$ cat config.mk
export PLATFORM = asap7
export DESIGN_NAME = sd_img_load_sched
export DESIGN_NICKNAME = d
export VERILOG_FILES = /design/src/rtl/sd_img_load_sched.sv
export SDC_FILE = /design/constraint.sdc
export NUM_CORES = 1
export LEC_CHECK = 0
export BUFFER_PORTS_ARGS = -buffer_cell BUFx4_ASAP7_75t_R
export CAP_MARGIN = 25
export CORE_AREA = 1.2 1.2 14.2 14.4
export CORNER = BC
export DETAILED_ROUTE_END_ITERATION = 16
export DIE_AREA = 0 0 15.4 15.6
export MAX_ROUTING_LAYER = M5
export SETUP_SLACK_MARGIN = 50.0
export SLEW_MARGIN = 10
export SYNTH_ARGS = -nofsm -noshare
export SYNTH_HDL_FRONTEND = slang
export SYNTH_SLANG_ARGS = --single-unit
$ cat constraint.sdc
# times in ps, capacitances in fF
create_clock -name sys_clk -period 250 [get_ports sys_clk]
set_input_delay 37.5 -clock sys_clk [delete_from_list [all_inputs] [get_ports sys_clk]]
set_output_delay 37.5 -clock sys_clk [all_outputs]
set_load 0.5 [all_outputs]
$ cat src/rtl/sd_img_load_sched.sv
// Streams one RTL-selected 640x480 RGB565 image from SD into DDR as serial sector reads.
// Optional slideshow dwell timer enabled by SD_IMG_AUTOPLAY_EN.
module sd_img_load_sched #(
  parameter logic [31:0] BASE_SECTOR = 32'd16640,
  parameter int          IMG_SECTORS = 1200,
  parameter int          IMG_NUM     = 4,
  parameter int          IDX_W       = 2,
  parameter logic [15:0] TIMEOUT     = 16'd4095
`ifdef SD_IMG_AUTOPLAY_EN
  , parameter logic [31:0] AUTO_CYCLES = 32'd75000000
`endif
) (
  input  logic             sys_clk,
  input  logic             sys_rst_n,
  input  logic             init_end,
  input  logic             next_img,
  input  logic             prev_img,
  input  logic             rd_busy,
  output logic             rd_en,
  output logic [31:0]      rd_addr,
  output logic             ddr_wr_rst,
  output logic [IDX_W-1:0] img_idx,
  output logic             load_busy,
  output logic             load_done,
  output logic [7:0]       timeout_cnt
);

  localparam int CNT_W = $clog2(IMG_SECTORS);

  typedef enum logic [2:0] {
    S_IDLE, S_WR_RST, S_ISSUE, S_WAIT_HI, S_WAIT_LO, S_DONE
  } state_t;

  state_t           state_q, state_d;
  logic [IDX_W-1:0] target_q, target_d;
  logic [IDX_W-1:0] idx_q, idx_d;
  logic [CNT_W-1:0] cnt_q, cnt_d;
  logic [15:0]      tmo_q, tmo_d;
  logic [31:0]      addr_q, addr_d;
  logic [7:0]       tcnt_q, tcnt_d;
  logic             loaded_q, loaded_d;
  logic             auto_adv;
  logic             adv, back;

`ifdef SD_IMG_AUTOPLAY_EN
  logic [31:0] dwell_q, dwell_d;

  // Dwell only counts while parked on a finished image; any key press restarts it.
  always_comb begin
    dwell_d  = 32'd0;
    auto_adv = 1'b0;
    if (state_q == S_IDLE && loaded_q && init_end && !(next_img || prev_img)) begin
      if (dwell_q == AUTO_CYCLES - 32'd1) begin
        auto_adv = 1'b1;
      end else begin
        dwell_d = dwell_q + 32'd1;
      end
    end
  end

  always_ff @(posedge sys_clk or negedge sys_rst_n) begin
    if (!sys_rst_n) dwell_q <= 32'd0;
    else            dwell_q <= dwell_d;
  end
`else
  assign auto_adv = 1'b0;
`endif

  assign adv  = (next_img && !prev_img) || auto_adv;
  assign back = prev_img && !next_img;

  always_comb begin
    target_d = target_q;
    if (adv) begin
      target_d = (target_q == IDX_W'(IMG_NUM - 1)) ? '0 : target_q + 1'b1;
    end else if (back) begin
      target_d = (target_q == '0) ? IDX_W'(IMG_NUM - 1) : target_q - 1'b1;
    end
  end

  always_comb begin
    state_d  = state_q;
    idx_d    = idx_q;
    cnt_d    = cnt_q;
    tmo_d    = tmo_q;
    addr_d   = addr_q;
    tcnt_d   = tcnt_q;
    loaded_d = loaded_q;
    if (!init_end) begin
      state_d  = S_IDLE;
      loaded_d = 1'b0;
    end else begin
      unique case (state_q)
        S_IDLE: begin
          if (!loaded_q || target_q != idx_q) state_d = S_WR_RST;
        end
        S_WR_RST: begin
          idx_d    = target_q;
          cnt_d    = '0;
          loaded_d = 1'b1;
          addr_d   = BASE_SECTOR + 32'(target_q) * 32'(IMG_SECTORS);
          state_d  = S_ISSUE;
        end
        S_ISSUE: begin
          tmo_d   = 16'd0;
          state_d = S_WAIT_HI;
        end
        S_WAIT_HI: begin
          if (rd_busy) begin
            state_d = S_WAIT_LO;
          end else if (tmo_q == TIMEOUT - 16'd1) begin
            // Re-issue the same sector; addr_q is left untouched.
            tcnt_d  = (tcnt_q != 8'hFF) ? tcnt_q + 8'd1 : tcnt_q;
            state_d = S_ISSUE;
          end else begin
            tmo_d = tmo_q + 16'd1;
          end
        end
        S_WAIT_LO: begin
          if (!rd_busy) begin
            if (cnt_q == CNT_W'(IMG_SECTORS - 1)) begin
              state_d = S_DONE;
            end else begin
              cnt_d   = cnt_q + 1'b1;
              addr_d  = addr_q + 32'd1;
              state_d = S_ISSUE;
            end
          end
        end
        S_DONE:  state_d = S_IDLE;
        default: state_d = S_IDLE;
      endcase
    end
  end

  always_ff @(posedge sys_clk or negedge sys_rst_n) begin
    if (!sys_rst_n) begin
      state_q  <= S_IDLE;
      target_q <= '0;
      idx_q    <= '0;
      cnt_q    <= '0;
      tmo_q    <= 16'd0;
      addr_q   <= 32'd0;
      tcnt_q   <= 8'd0;
      loaded_q <= 1'b0;
    end else begin
      state_q  <= state_d;
      target_q <= target_d;
      idx_q    <= idx_d;
      cnt_q    <= cnt_d;
      tmo_q    <= tmo_d;
      addr_q   <= addr_d;
      tcnt_q   <= tcnt_d;
      loaded_q <= loaded_d;
    end
  end

  assign rd_en       = (state_q == S_ISSUE);
  assign ddr_wr_rst  = (state_q == S_WR_RST);
  assign load_done   = (state_q == S_DONE);
  assign load_busy   = (state_q == S_WR_RST) || (state_q == S_ISSUE) ||
                       (state_q == S_WAIT_HI) || (state_q == S_WAIT_LO);
  assign rd_addr     = addr_q;
  assign img_idx     = idx_q;
  assign timeout_cnt = tcnt_q;

endmodule

==> metrics, run 1 <==
f_max=4350 MHz; pre-CTS WS=11.2 ps; crit path max fanout=4; Die Width=15.4 um; DR vias/cell=6.80; Cell variety after synth=33; grt total ovfl=0; clock root buffer=BUFx4; cell area after synthesis=66.5 um^2; minimum clock period=230 ps; cell mode on critical path=OR5x1; # DRC=0; Post-DP Area=79.0 um^2; r2r setup slk=20 ps; status=finished, final reports clean; Post-Syn Area per Cell=0.137 um^2; final worst slack=20.3 ps; crit-path cells=OR4x1, OR5x1, OR3x1, OR5x1, XOR2x2, AND2x4; Startpoint Class=register; slowest stage cell, crit path=DFFASRHQNx1; Final Hold Viols=0; Total Neg Setup Slack=0 ps; Seq/Total Area, Yosys=42.7%; WL per Instance=1.95 um; num rows=48; Initial DRC Count=181; Worst Path Required=286 ps; num ports=52; Power per Cell Area=19600 mW/mm^2; M3 routed WL=776 um; number of global-route vias before repair=4933; Post-Layout Inst Area=89.5 um^2; Routability Congestion=0.617; ys async rst share=100%; Die Ht=15.6 um; hold_buf cts=0; later-pin clock latency in the skew report=48 ps; Rel. slew slack=54.3%; Yosys reg bits=75; first-pass GRT wire length=2.46 mm; Reg2Reg Depth=6; Area Overhead vs Synth=34.6%; pins over their slew limit=0; skew final=3.27 ps; Ant. Diodes=0; I/O Buffers=51; max-cap violations=0; HP Class=primary input to async pin; DRT antenna net count=0; nets@finish=714; slowest stage delay, CP=45 ps; total die area=240 um^2; H-tree Lvls=3; P_leak=55.5 nW; DRT M2 WL=636 um; Mapped Cells=485; DR WL M4=124 um; RR Startpoint=tmo_q[2]$_DFFE_PN0P_; R2R Path End=tmo_q[15]$_DFFE_PN0P_; Max VDD drop=5.50 mV; Num Clock Sinks=75; Synth warnings=1; Via Count=5498; Core Area=167 um^2; worst setup path class=register to register; All-Layer GR Usage=10.1%; final core occ=53.5%; final setup fails=0; largest net degree at the start of global routing=76; Worst Tran Pin Value=146 ps; Detailed Route WL=1.58 mm; Crit. End Element=register; Power Total=1.76 mW; drt first pass iters=3; fillers=908; Initial Utilization=39.8%; CTS Buf Count=9; crit share post-route=91.9%; layout cell share with drive strength beyond 1=38.8%; RSZ-0062 raised after global routing=true; CTS tree=done; predominant post-synthesis flop cell=DFFASRHQNx1; Reg clk slew, reported paths=17 ps; DP HPWL=1.05 mm; worst path arrival time=266 ps; Longest Clk Path Bufs=2
[state kept, by name, summed over array words and instances (netlist names)]
| signal | cells |
|---|---|
| loaded_q | 1 |
| target_q | 2 |
| img_idx | 2 |
| timeout_cnt | 8 |
| cnt_q | 11 |
| tmo_q | 16 |
| rd_addr | 32 |
| state_q | 3 |
[cells in the final DEF, fill, tap and decap left out, types with 5 or more instances in the layout]
cell type | Yosys | routed
NAND2x1 | 13 | 12
OR2x2 | 16 | 16
OA21x2 | 22 | 22
NOR2x1 | 17 | 13
OR3x1 | 31 | 27
AO21x1 | 52 | 51
BUFx4f | 1 | 5
BUFx6f | 2 | 21
BUFx3 | 6 | 87
INVx1 | 62 | 59
OR4x1 | 28 | 27
BUFx4 | 0 | 57
AOI21x1 | 10 | 10
AND2x2 | 16 | 14
TIEHIx1 | 1 | 75
OAI21x1 | 29 | 29
XNOR2x2 | 13 | 13
OR5x1 | 9 | 9
AND3x1 | 23 | 22
OA211x2 | 5 | 5
AND4x1 | 8 | 8
DFFASRHQNx1 | 75 | 75
[layer usage]
layer  vias up  share of wire, %  track usage, %
M6           0                 0               -
M4          40               7.8            1.84
M3         312                49            15.4
M7           -                 0               -
M2        3081                40            18.5
M1        2065                 -               -
M5           0               2.8            2.12
[worst max path at each step]
stage	start	endpoint	slack [ps]
after floorplan	tmo_q[4]$_DFFE_PN0P_	tmo_q[15]$_DFFE_PN0P_	12
after global placement	tmo_q[0]$_DFFE_PN0P_	tmo_q[15]$_DFFE_PN0P_	14
after detailed placement	tmo_q[0]$_DFFE_PN0P_	tmo_q[15]$_DFFE_PN0P_	11
after CTS	tmo_q[1]$_DFFE_PN0P_	tmo_q[15]$_DFFE_PN0P_	17
after global routing	tmo_q[2]$_DFFE_PN0P_	tmo_q[15]$_DFFE_PN0P_	18
final	tmo_q[2]$_DFFE_PN0P_	tmo_q[15]$_DFFE_PN0P_	20
[where the power goes]
part | internal, mW | leakage [nW] | switching, mW
Clock | 0.153 | 1.29 | 0.157
Combinational | 0.491 | 46.2 | 0.337
Sequential | 0.493 | 8.03 | 0.125
Total | 1.14 | 55.5 | 0.619
[cells in the mapped netlist (4+ instances only)]
cell type,number,area [um^2]
OR5x1,9,1.05
AOI21x1,10,1.17
NAND2x1,13,1.14
AO32x1,4,0.467
INVx1,62,2.71
OA21x2,22,2.25
AND4x1,8,0.816
AND3x1,23,2.01
AND2x2,16,1.40
NOR2x1,17,1.49
OR2x2,16,1.40
XOR2x2,4,0.642
AOI22x1,4,0.583
AO21x1,52,4.55
NOR3x1,5,0.802
DFFASRHQNx1,75,28.4
BUFx2,16,1.17
OR3x1,31,2.71
BUFx3,6,0.525
OAI21x1,29,3.38
XNOR2x2,13,2.08
OA211x2,5,0.583
OR4x1,28,2.86
[layout make-up]
type                       instances  area (um^2)  area share [%]
multi-input combinational        323         34.2            38.2
timing repair buffer             162         16.4            18.3
inverter                          62         2.78            3.11
clock inverter                     1       0.0729          0.0814
tie                               75         3.28            3.66
sequential                        75         28.4            31.8
clock buffer                      15         1.62            1.81
tap                               96         2.80            3.13
[per-stage QoR]
stage	hold WS, ps	cells
final	15.3	809
after global routing	14.5	809
after CTS	14.7	787
after detailed placement	41.0	715
after global placement	40.6	715
after floorplan	20.6	559
[timing repair]
item / 4_1_cts / 5_1_grt
resized for setup: 29 / 16
setup endpoints to repair: 68 / 65
setup buffers: 52 / 21
gates cloned: 4 / 1
pin swaps: 63 / 43
[logic make-up after synthesis]
family,Yosys count,synth area share (%)
other cells,1,0.0658
simple gates,172,24.8
xor+xnor,17,4.10
compound gates,133,21.1
buf+inv,87,7.23
flops,75,42.7
[critical path: cells and delay by family (launching register included)]
family	cells	cell delay, ps
xor+xnor	1	26
simple gates	5	147
flops	1	45
No activity file was read; power rests on OpenSTA's default activity.
==> run 2: changes to the inputs <==
- CORE_AREA: 1.2 1.2 14.2 14.4 -> 1.2 1.2 18 11.5
- DIE_AREA: 0 0 15.4 15.6 -> 0 0 19.2 12.7
==> run 2 against run 1 <==
  * Sequential share of layout area decreased by 0.55 points
  * Register-to-register slack improved by 3 ps
  * Final cell count decreased by 0.99%
  * First-iteration DRC count decreased by 33%
  * Maximum frequency increased by 1.2%
  * Routed wire length increased by 5.8%
  * Utilization increased by 0.96 points
  * Global-route usage increased by 0.68 points
  * Power increased by 3.0%
  * Critical path depth increased by 1
  * Largest cell class unchanged
==> metrics, run 2 (synthesis results as in run 1) <==
Core Area=167 um^2; r2r setup slk=23 ps; drt first pass iters=4; Initial DRC Count=121; first-pass GRT wire length=2.58 mm; final setup fails=0; most common cell after layout, fill and taps aside=BUFx3; Worst Tran Pin Value=246 ps; WL per Instance=2.09 um; pins over their slew limit=0; R2R Path End=tmo_q[14]$_DFFE_PN0P_; Top delay family on crit path=simple AND/OR/NAND/NOR gates; I/O Buffers=51; All-Layer GR Usage=10.8%; slowest stage delay, CP=45 ps; RSZ-0062 raised after global routing=true; pre-CTS WS=12.3 ps; Longest Clk Path Bufs=2; status=finished, final reports clean; later-pin clock latency in the skew report=50 ps; Total Neg Setup Slack=0 ps; Largest register FFs=32; crit-path cells=OR4x1, OR5x1, OR3x1, BUFx3, OR4x1, NAND2x1, AND3x1; Max VDD drop=4.80 mV; Routability Congestion=0.589; number of global-route vias before repair=4971; num ports=52; H-tree Lvls=3; Num Clock Sinks=75; Via Count=5625; Startpoint Class=register; Initial Utilization=39.8%; DR WL M4=173 um; leading cell types in the layout, fill and taps excluded=BUFx3, DFFASRHQNx1, TIEHIx1; Die Width=19.2 um; P_leak=58.5 nW; final worst slack=23.0 ps; skew final=4.06 ps; max-cap violations=0; num rows=37; crit path max fanout=4; Area Overhead vs Synth=37.0%; f_max=4400 MHz; largest net degree at the start of global routing=76; layout cell share with drive strength beyond 1=40.7%; CTS Buf Count=9; Die Ht=12.7 um; grt total ovfl=0; DRT M2 WL=747 um; worst setup path class=register to register; placed cell count=695; Worst Path Required=286 ps; Reg2Reg Depth=7; nets@finish=728; Ant. Diodes=0; crit share post-route=90.8%; Crit. End Element=register; minimum clock period=227 ps; DRT antenna net count=0; # DRC=0; fin cells=801; Power per Cell Area=19900 mW/mm^2; clock root buffer=BUFx4; worst path arrival time=263 ps; total die area=244 um^2; Bufs and invs on worst path=1; RR Startpoint=tmo_q[1]$_DFFE_PN0P_; M3 routed WL=714 um; final core occ=54.5%; cell mode on critical path=OR4x1; Detailed Route WL=1.67 mm; DR vias/cell=7.02; fillers=879; Rel. slew slack=23.2%; Final Hold Viols=0; DP HPWL=1.11 mm; slowest stage cell, crit path=DFFASRHQNx1; HP Class=primary input to async pin; hold_ws=2.04 ps; Reg clk slew, reported paths=19 ps; CTS tree=done
run 2: cell types whose count changed in the layout (fill, tap and decap cells not counted), moves of 2 or more:
| cell | change |
|---|---|
| INVx4 | +2 |
| INVx5 | +2 |
| BUFx4f | -3 |
| BUFx6f | +7 |
| AND3x4 | +2 |
| BUFx2 | -2 |
| BUFx3 | +10 |
run 2: repair_timing:
action,in CTS,in global routing
endpoints found under the hold margin,0,1
pin swaps,52,40
setup endpoints to repair,70,68
cloned,4,1
setup buffers,59,25
hold buffers,0,1
gates resized for setup,41,27
run 2: worst max-delay path by stage:
stage | start | endpoint | slack [ps] | depth (start not counted)
finish | tmo_q[1]$_DFFE_PN0P_ | tmo_q[14]$_DFFE_PN0P_ | 23 | 7
detailed placement | tmo_q[7]$_DFFE_PN0P_ | tmo_q[15]$_DFFE_PN0P_ | 12 | 6
CTS | tmo_q[1]$_DFFE_PN0P_ | tmo_q[14]$_DFFE_PN0P_ | 23 | 7
floorplan | tmo_q[4]$_DFFE_PN0P_ | tmo_q[15]$_DFFE_PN0P_ | 12 | 7
global route | tmo_q[1]$_DFFE_PN0P_ | tmo_q[14]$_DFFE_PN0P_ | 19 | 7
global placement | tmo_q[7]$_DFFE_PN0P_ | tmo_q[15]$_DFFE_PN0P_ | 13 | 6
run 2: power breakdown:
group	switching, mW	internal (mW)	total [mW]	leakage [nW]
registers	0.121	0.493	0.614	8.03
clock network	0.175	0.156	0.331	1.48
logic	0.356	0.508	0.864	49.0
total	0.652	1.16	1.81	58.5
run 2: worst register-to-register path: cells and delay by family, from the launching register on:
kind          cells  stage delay (ps)
simple gates      6              155
flops             1               45
buf+inv           1               15
run 2: layout make-up:
cell class	count	area [um^2]	area share, %
Sequential cell	75	28.4	31.2
Timing Repair Buffer	176	17.9	19.6
Clock buffer	12	1.46	1.60
Inverter	62	2.80	3.07
Multi-Input combinational cell	323	34.7	38.1
Tie cell	75	3.28	3.60
Clock inverter	4	0.379	0.416
Tap cell	74	2.16	2.37
run 2: stage by stage:
step / area, um^2 / power, mW
after floorplan: 70.5 / 1.12
after global placement: 78.5 / 1.33
after detailed placement: 78.5 / 1.33
after CTS: 87.6 / 1.76
after global routing: 91.1 / 1.87
final: 91.1 / 1.81
run 2: per-layer routing:
metal | track usage (%) | up-vias | part of all wire (%)
M2 | 22.9 | 3113 | 45
M1 | - | 2092 | -
M4 | 2.34 | 40 | 10
M3 | 13.8 | 380 | 43
M6 | - | 0 | 0
M7 | - | - | 0
M5 | 1.90 | 0 | 2.2
==> run 3: changes to the inputs <==
- ABC_AREA: not set -> 1
- CORE_AREA: 1.2 1.2 18 11.5 -> 1.2 1.2 20.3 12.9
- DIE_AREA: 0 0 19.2 12.7 -> 0 0 21.5 14.1
==> run 3 against run 2 <==
  * Register-to-register slack better by 16 ps
  * Synthesized cell count up 40%
  * Utilization down 6.4 points
  * First-iteration DRC count down 58%
  * Critical path depth up 3
  * Via count up 9.4%
  * Worst setup slack better by 16 ps
  * Design area up 14%
  * Final cell count up 18%
  * Power down 19%
  * Critical path type unchanged
  * Critical endpoint is now cnt_q[3]$_DFFE_PN0P_
==> metrics, run 3 <==
status=finished, final reports clean; Post-Layout Inst Area=104 um^2; slowest stage cell, crit path=DFFASRHQNx1; RSZ-0062 raised after global routing=true; predominant post-synthesis flop cell=DFFASRHQNx1; M2 GRT Util=20.0%; Num Clock Sinks=75; worst setup path class=register to register; Post-DP Area=95.6 um^2; H-tree Lvls=3; Via Count=6156; nets@finish=861; Initial Utilization=40.0%; final setup fails=0; num ports=52; DP HPWL=1.36 mm; leading cell type by number of instances after synthesis=NAND2x1; max-cap violations=0; Mapped Cells=681; minimum clock period=211 ps; Longest Clk Path Bufs=2; pins over their slew limit=0; drt first pass iters=4; slowest stage delay, CP=48 ps; number of global-route vias before repair=5618; Total Neg Setup Slack=0 ps; Post-Syn Area per Cell=0.127 um^2; crit-path cells=BUFx3, NAND2x2, NOR2x2, NAND2x2, NAND2x2, INVx2, OAI21x1, BUFx10, NAND2x1, OAI21x1; Commonest cells post-synth=NAND2x1, NOR2x1, INVx1; I/O Buffers=51; leading cell types in the layout, fill and taps excluded=NAND2x1, NOR2x1, INVx1; final core occ=48.1%; Routability Congestion=0.604; num rows=42; Simple-Gate Fraction of Synth Area=34.0%; compound-cell area share of the yosys netlist=18.0%; xor-xnor portion of the synthesized cell area=6.70%; Max VDD drop=5.71 mV; Startpoint Class=register; adder-cell share of the synthesized area=0%; P_leak=59.9 nW; CTS tree=done; Largest register FFs=32; HP Class=primary input to async pin; most common cell after layout, fill and taps aside=NAND2x1; Final Hold Viols=0; crit share post-route=84.4%; Rel. slew slack=31.6%; Synth area leader=DFFASRHQNx1; Seq/Total Area, Yosys=33.0%; layout cell share with drive strength beyond 1=26.7%; CTS Buf Count=9; skew final=3.62 ps; Area contributors post-synth=DFFASRHQNx1, NAND2x1, NOR2x1, OAI21x1, XOR2x2; Reg clk slew, reported paths=18 ps; Core Area=216 um^2; Initial DRC Count=51; Power per Cell Area=14100 mW/mm^2; total die area=303 um^2; largest family of logic cells by synthesized area=simple AND/OR/NAND/NOR gates; global route hottest layer=M2; Detailed Route WL=1.86 mm; Worst Tran Pin Value=219 ps; cell mode on critical path=NAND2x2; Ant. Diodes=0; cell area after synthesis=86.2 um^2; largest net degree at the start of global routing=76; M4 usage=2.07%; Area Overhead vs Synth=20.4%; # DRC=0; Cell variety after synth=32; worst path arrival time=256 ps; Crit. End Element=register; grt total ovfl=0; f_max=4740 MHz; later-pin clock latency in the skew report=50 ps; fillers=1159; top-area cell type share of the netlist area=33.0%; Yosys reg bits=75; Synth warnings=1; clock root buffer=BUFx4; DR vias/cell=6.52; Die Ht=14.1 um; DRT antenna net count=0; WL per Instance=1.97 um; Worst Path Required=295 ps; hold_ws=2.20 ps; All-Layer GR Usage=9.75%; Die Width=21.5 um; first-pass GRT wire length=2.88 mm; crit path max fanout=16; M3 Resource Use GR=12.8%; ys async rst share=100%
## run 3: changes by cell type in the layout (fill, tap and decap cells not counted), moves of 20 or more
cell | before | now
AO21x1 | 51 | 23
BUFx3 | 97 | 45
BUFx6f | 28 | 8
INVx1 | 58 | 83
NAND2x1 | 11 | 138
NOR2x1 | 12 | 101
OA21x2 | 22 | 1
OAI21x1 | 29 | 80
OR3x1 | 28 | 3
OR4x1 | 26 | 1
XOR2x2 | 4 | 32
## run 3: through the flow
stage                     total power, mW  cells  worst slack, ps
after floorplan                     0.935    755             48.3
after global placement               1.03    880             31.6
after detailed placement             1.03    880             27.7
after CTS                            1.41    924             42.1
after global routing                 1.52    944             33.9
final                                1.46    944             39.0
## run 3: power by group
part | internal [mW] | switching, mW
clock | 0.164 | 0.170
sequential | 0.383 | 0.0927
combinational | 0.317 | 0.337
total | 0.863 | 0.600
## run 3: layout make-up
cell class	count	area, um^2	area share (%)
repair buffers	107	11.2	10.8
well taps	84	2.45	2.36
tie cells	75	3.28	3.16
repair inverters	1	0.102	0.0984
multi-input cells	490	51.9	50.0
clock inverters	3	0.233	0.225
clock buffers	13	1.62	1.56
inverters	96	4.55	4.38
flip-flops and latches	75	28.4	27.4
## run 3: worst max-delay path, delay by kind of cell (launching register included)
kind            cells  cell delay (ps)
flops               1               48
buf+inv             3               55
simple gates        5               63
compound gates      2               31
## run 3: path summary, 6_finish.rpt
check                                  startpoint                 endpoint  slack [ps]  depth (start not counted)
min                                     sys_rst_n     cnt_q[0]$_DFFE_PN0P_           2                          1
max reg2reg                state_q[1]$_DFFE_PN0P_     cnt_q[3]$_DFFE_PN0P_          39                         10
min in group sys_clk                     prev_img  target_q[1]$_DFFE_PN0P_           9                          3
max                        state_q[1]$_DFFE_PN0P_     cnt_q[3]$_DFFE_PN0P_          39                         10
min reg2reg                 tmo_q[10]$_DFFE_PN0P_    tmo_q[10]$_DFFE_PN0P_          45                          1
max in group asynchronous               sys_rst_n   rd_addr[5]$_DFFE_PN0P_         185                          1
## run 3: cells by family after synthesis
logic type | after synthesis
simple gates | 317
compound gates | 137
buf+inv | 115
flops | 75
xor+xnor | 36
other cells | 1
## run 3: per-layer routing
| layer | share of wire [%] | wire [um] | up-vias |
|---|---|---|---|
| M7 | 0 | 0 | - |
| M6 | 0 | 0 | 0 |
| M5 | 2.8 | 52 | 0 |
| M4 | 7.9 | 147 | 50 |
| M3 | 43 | 791 | 309 |
| M2 | 47 | 866 | 3427 |
| M1 | - | - | 2370 |
## run 3: repair_timing
| item | 4_1_cts | 5_1_grt |
|---|---|---|
| cloned | 2 | 3 |
| resized for setup | 18 | 34 |
| setup buffers | 26 | 17 |
| hold buffers | 0 | 0 |
| setup endpoints to repair | 71 | 61 |
| pin swaps | 8 | 13 |
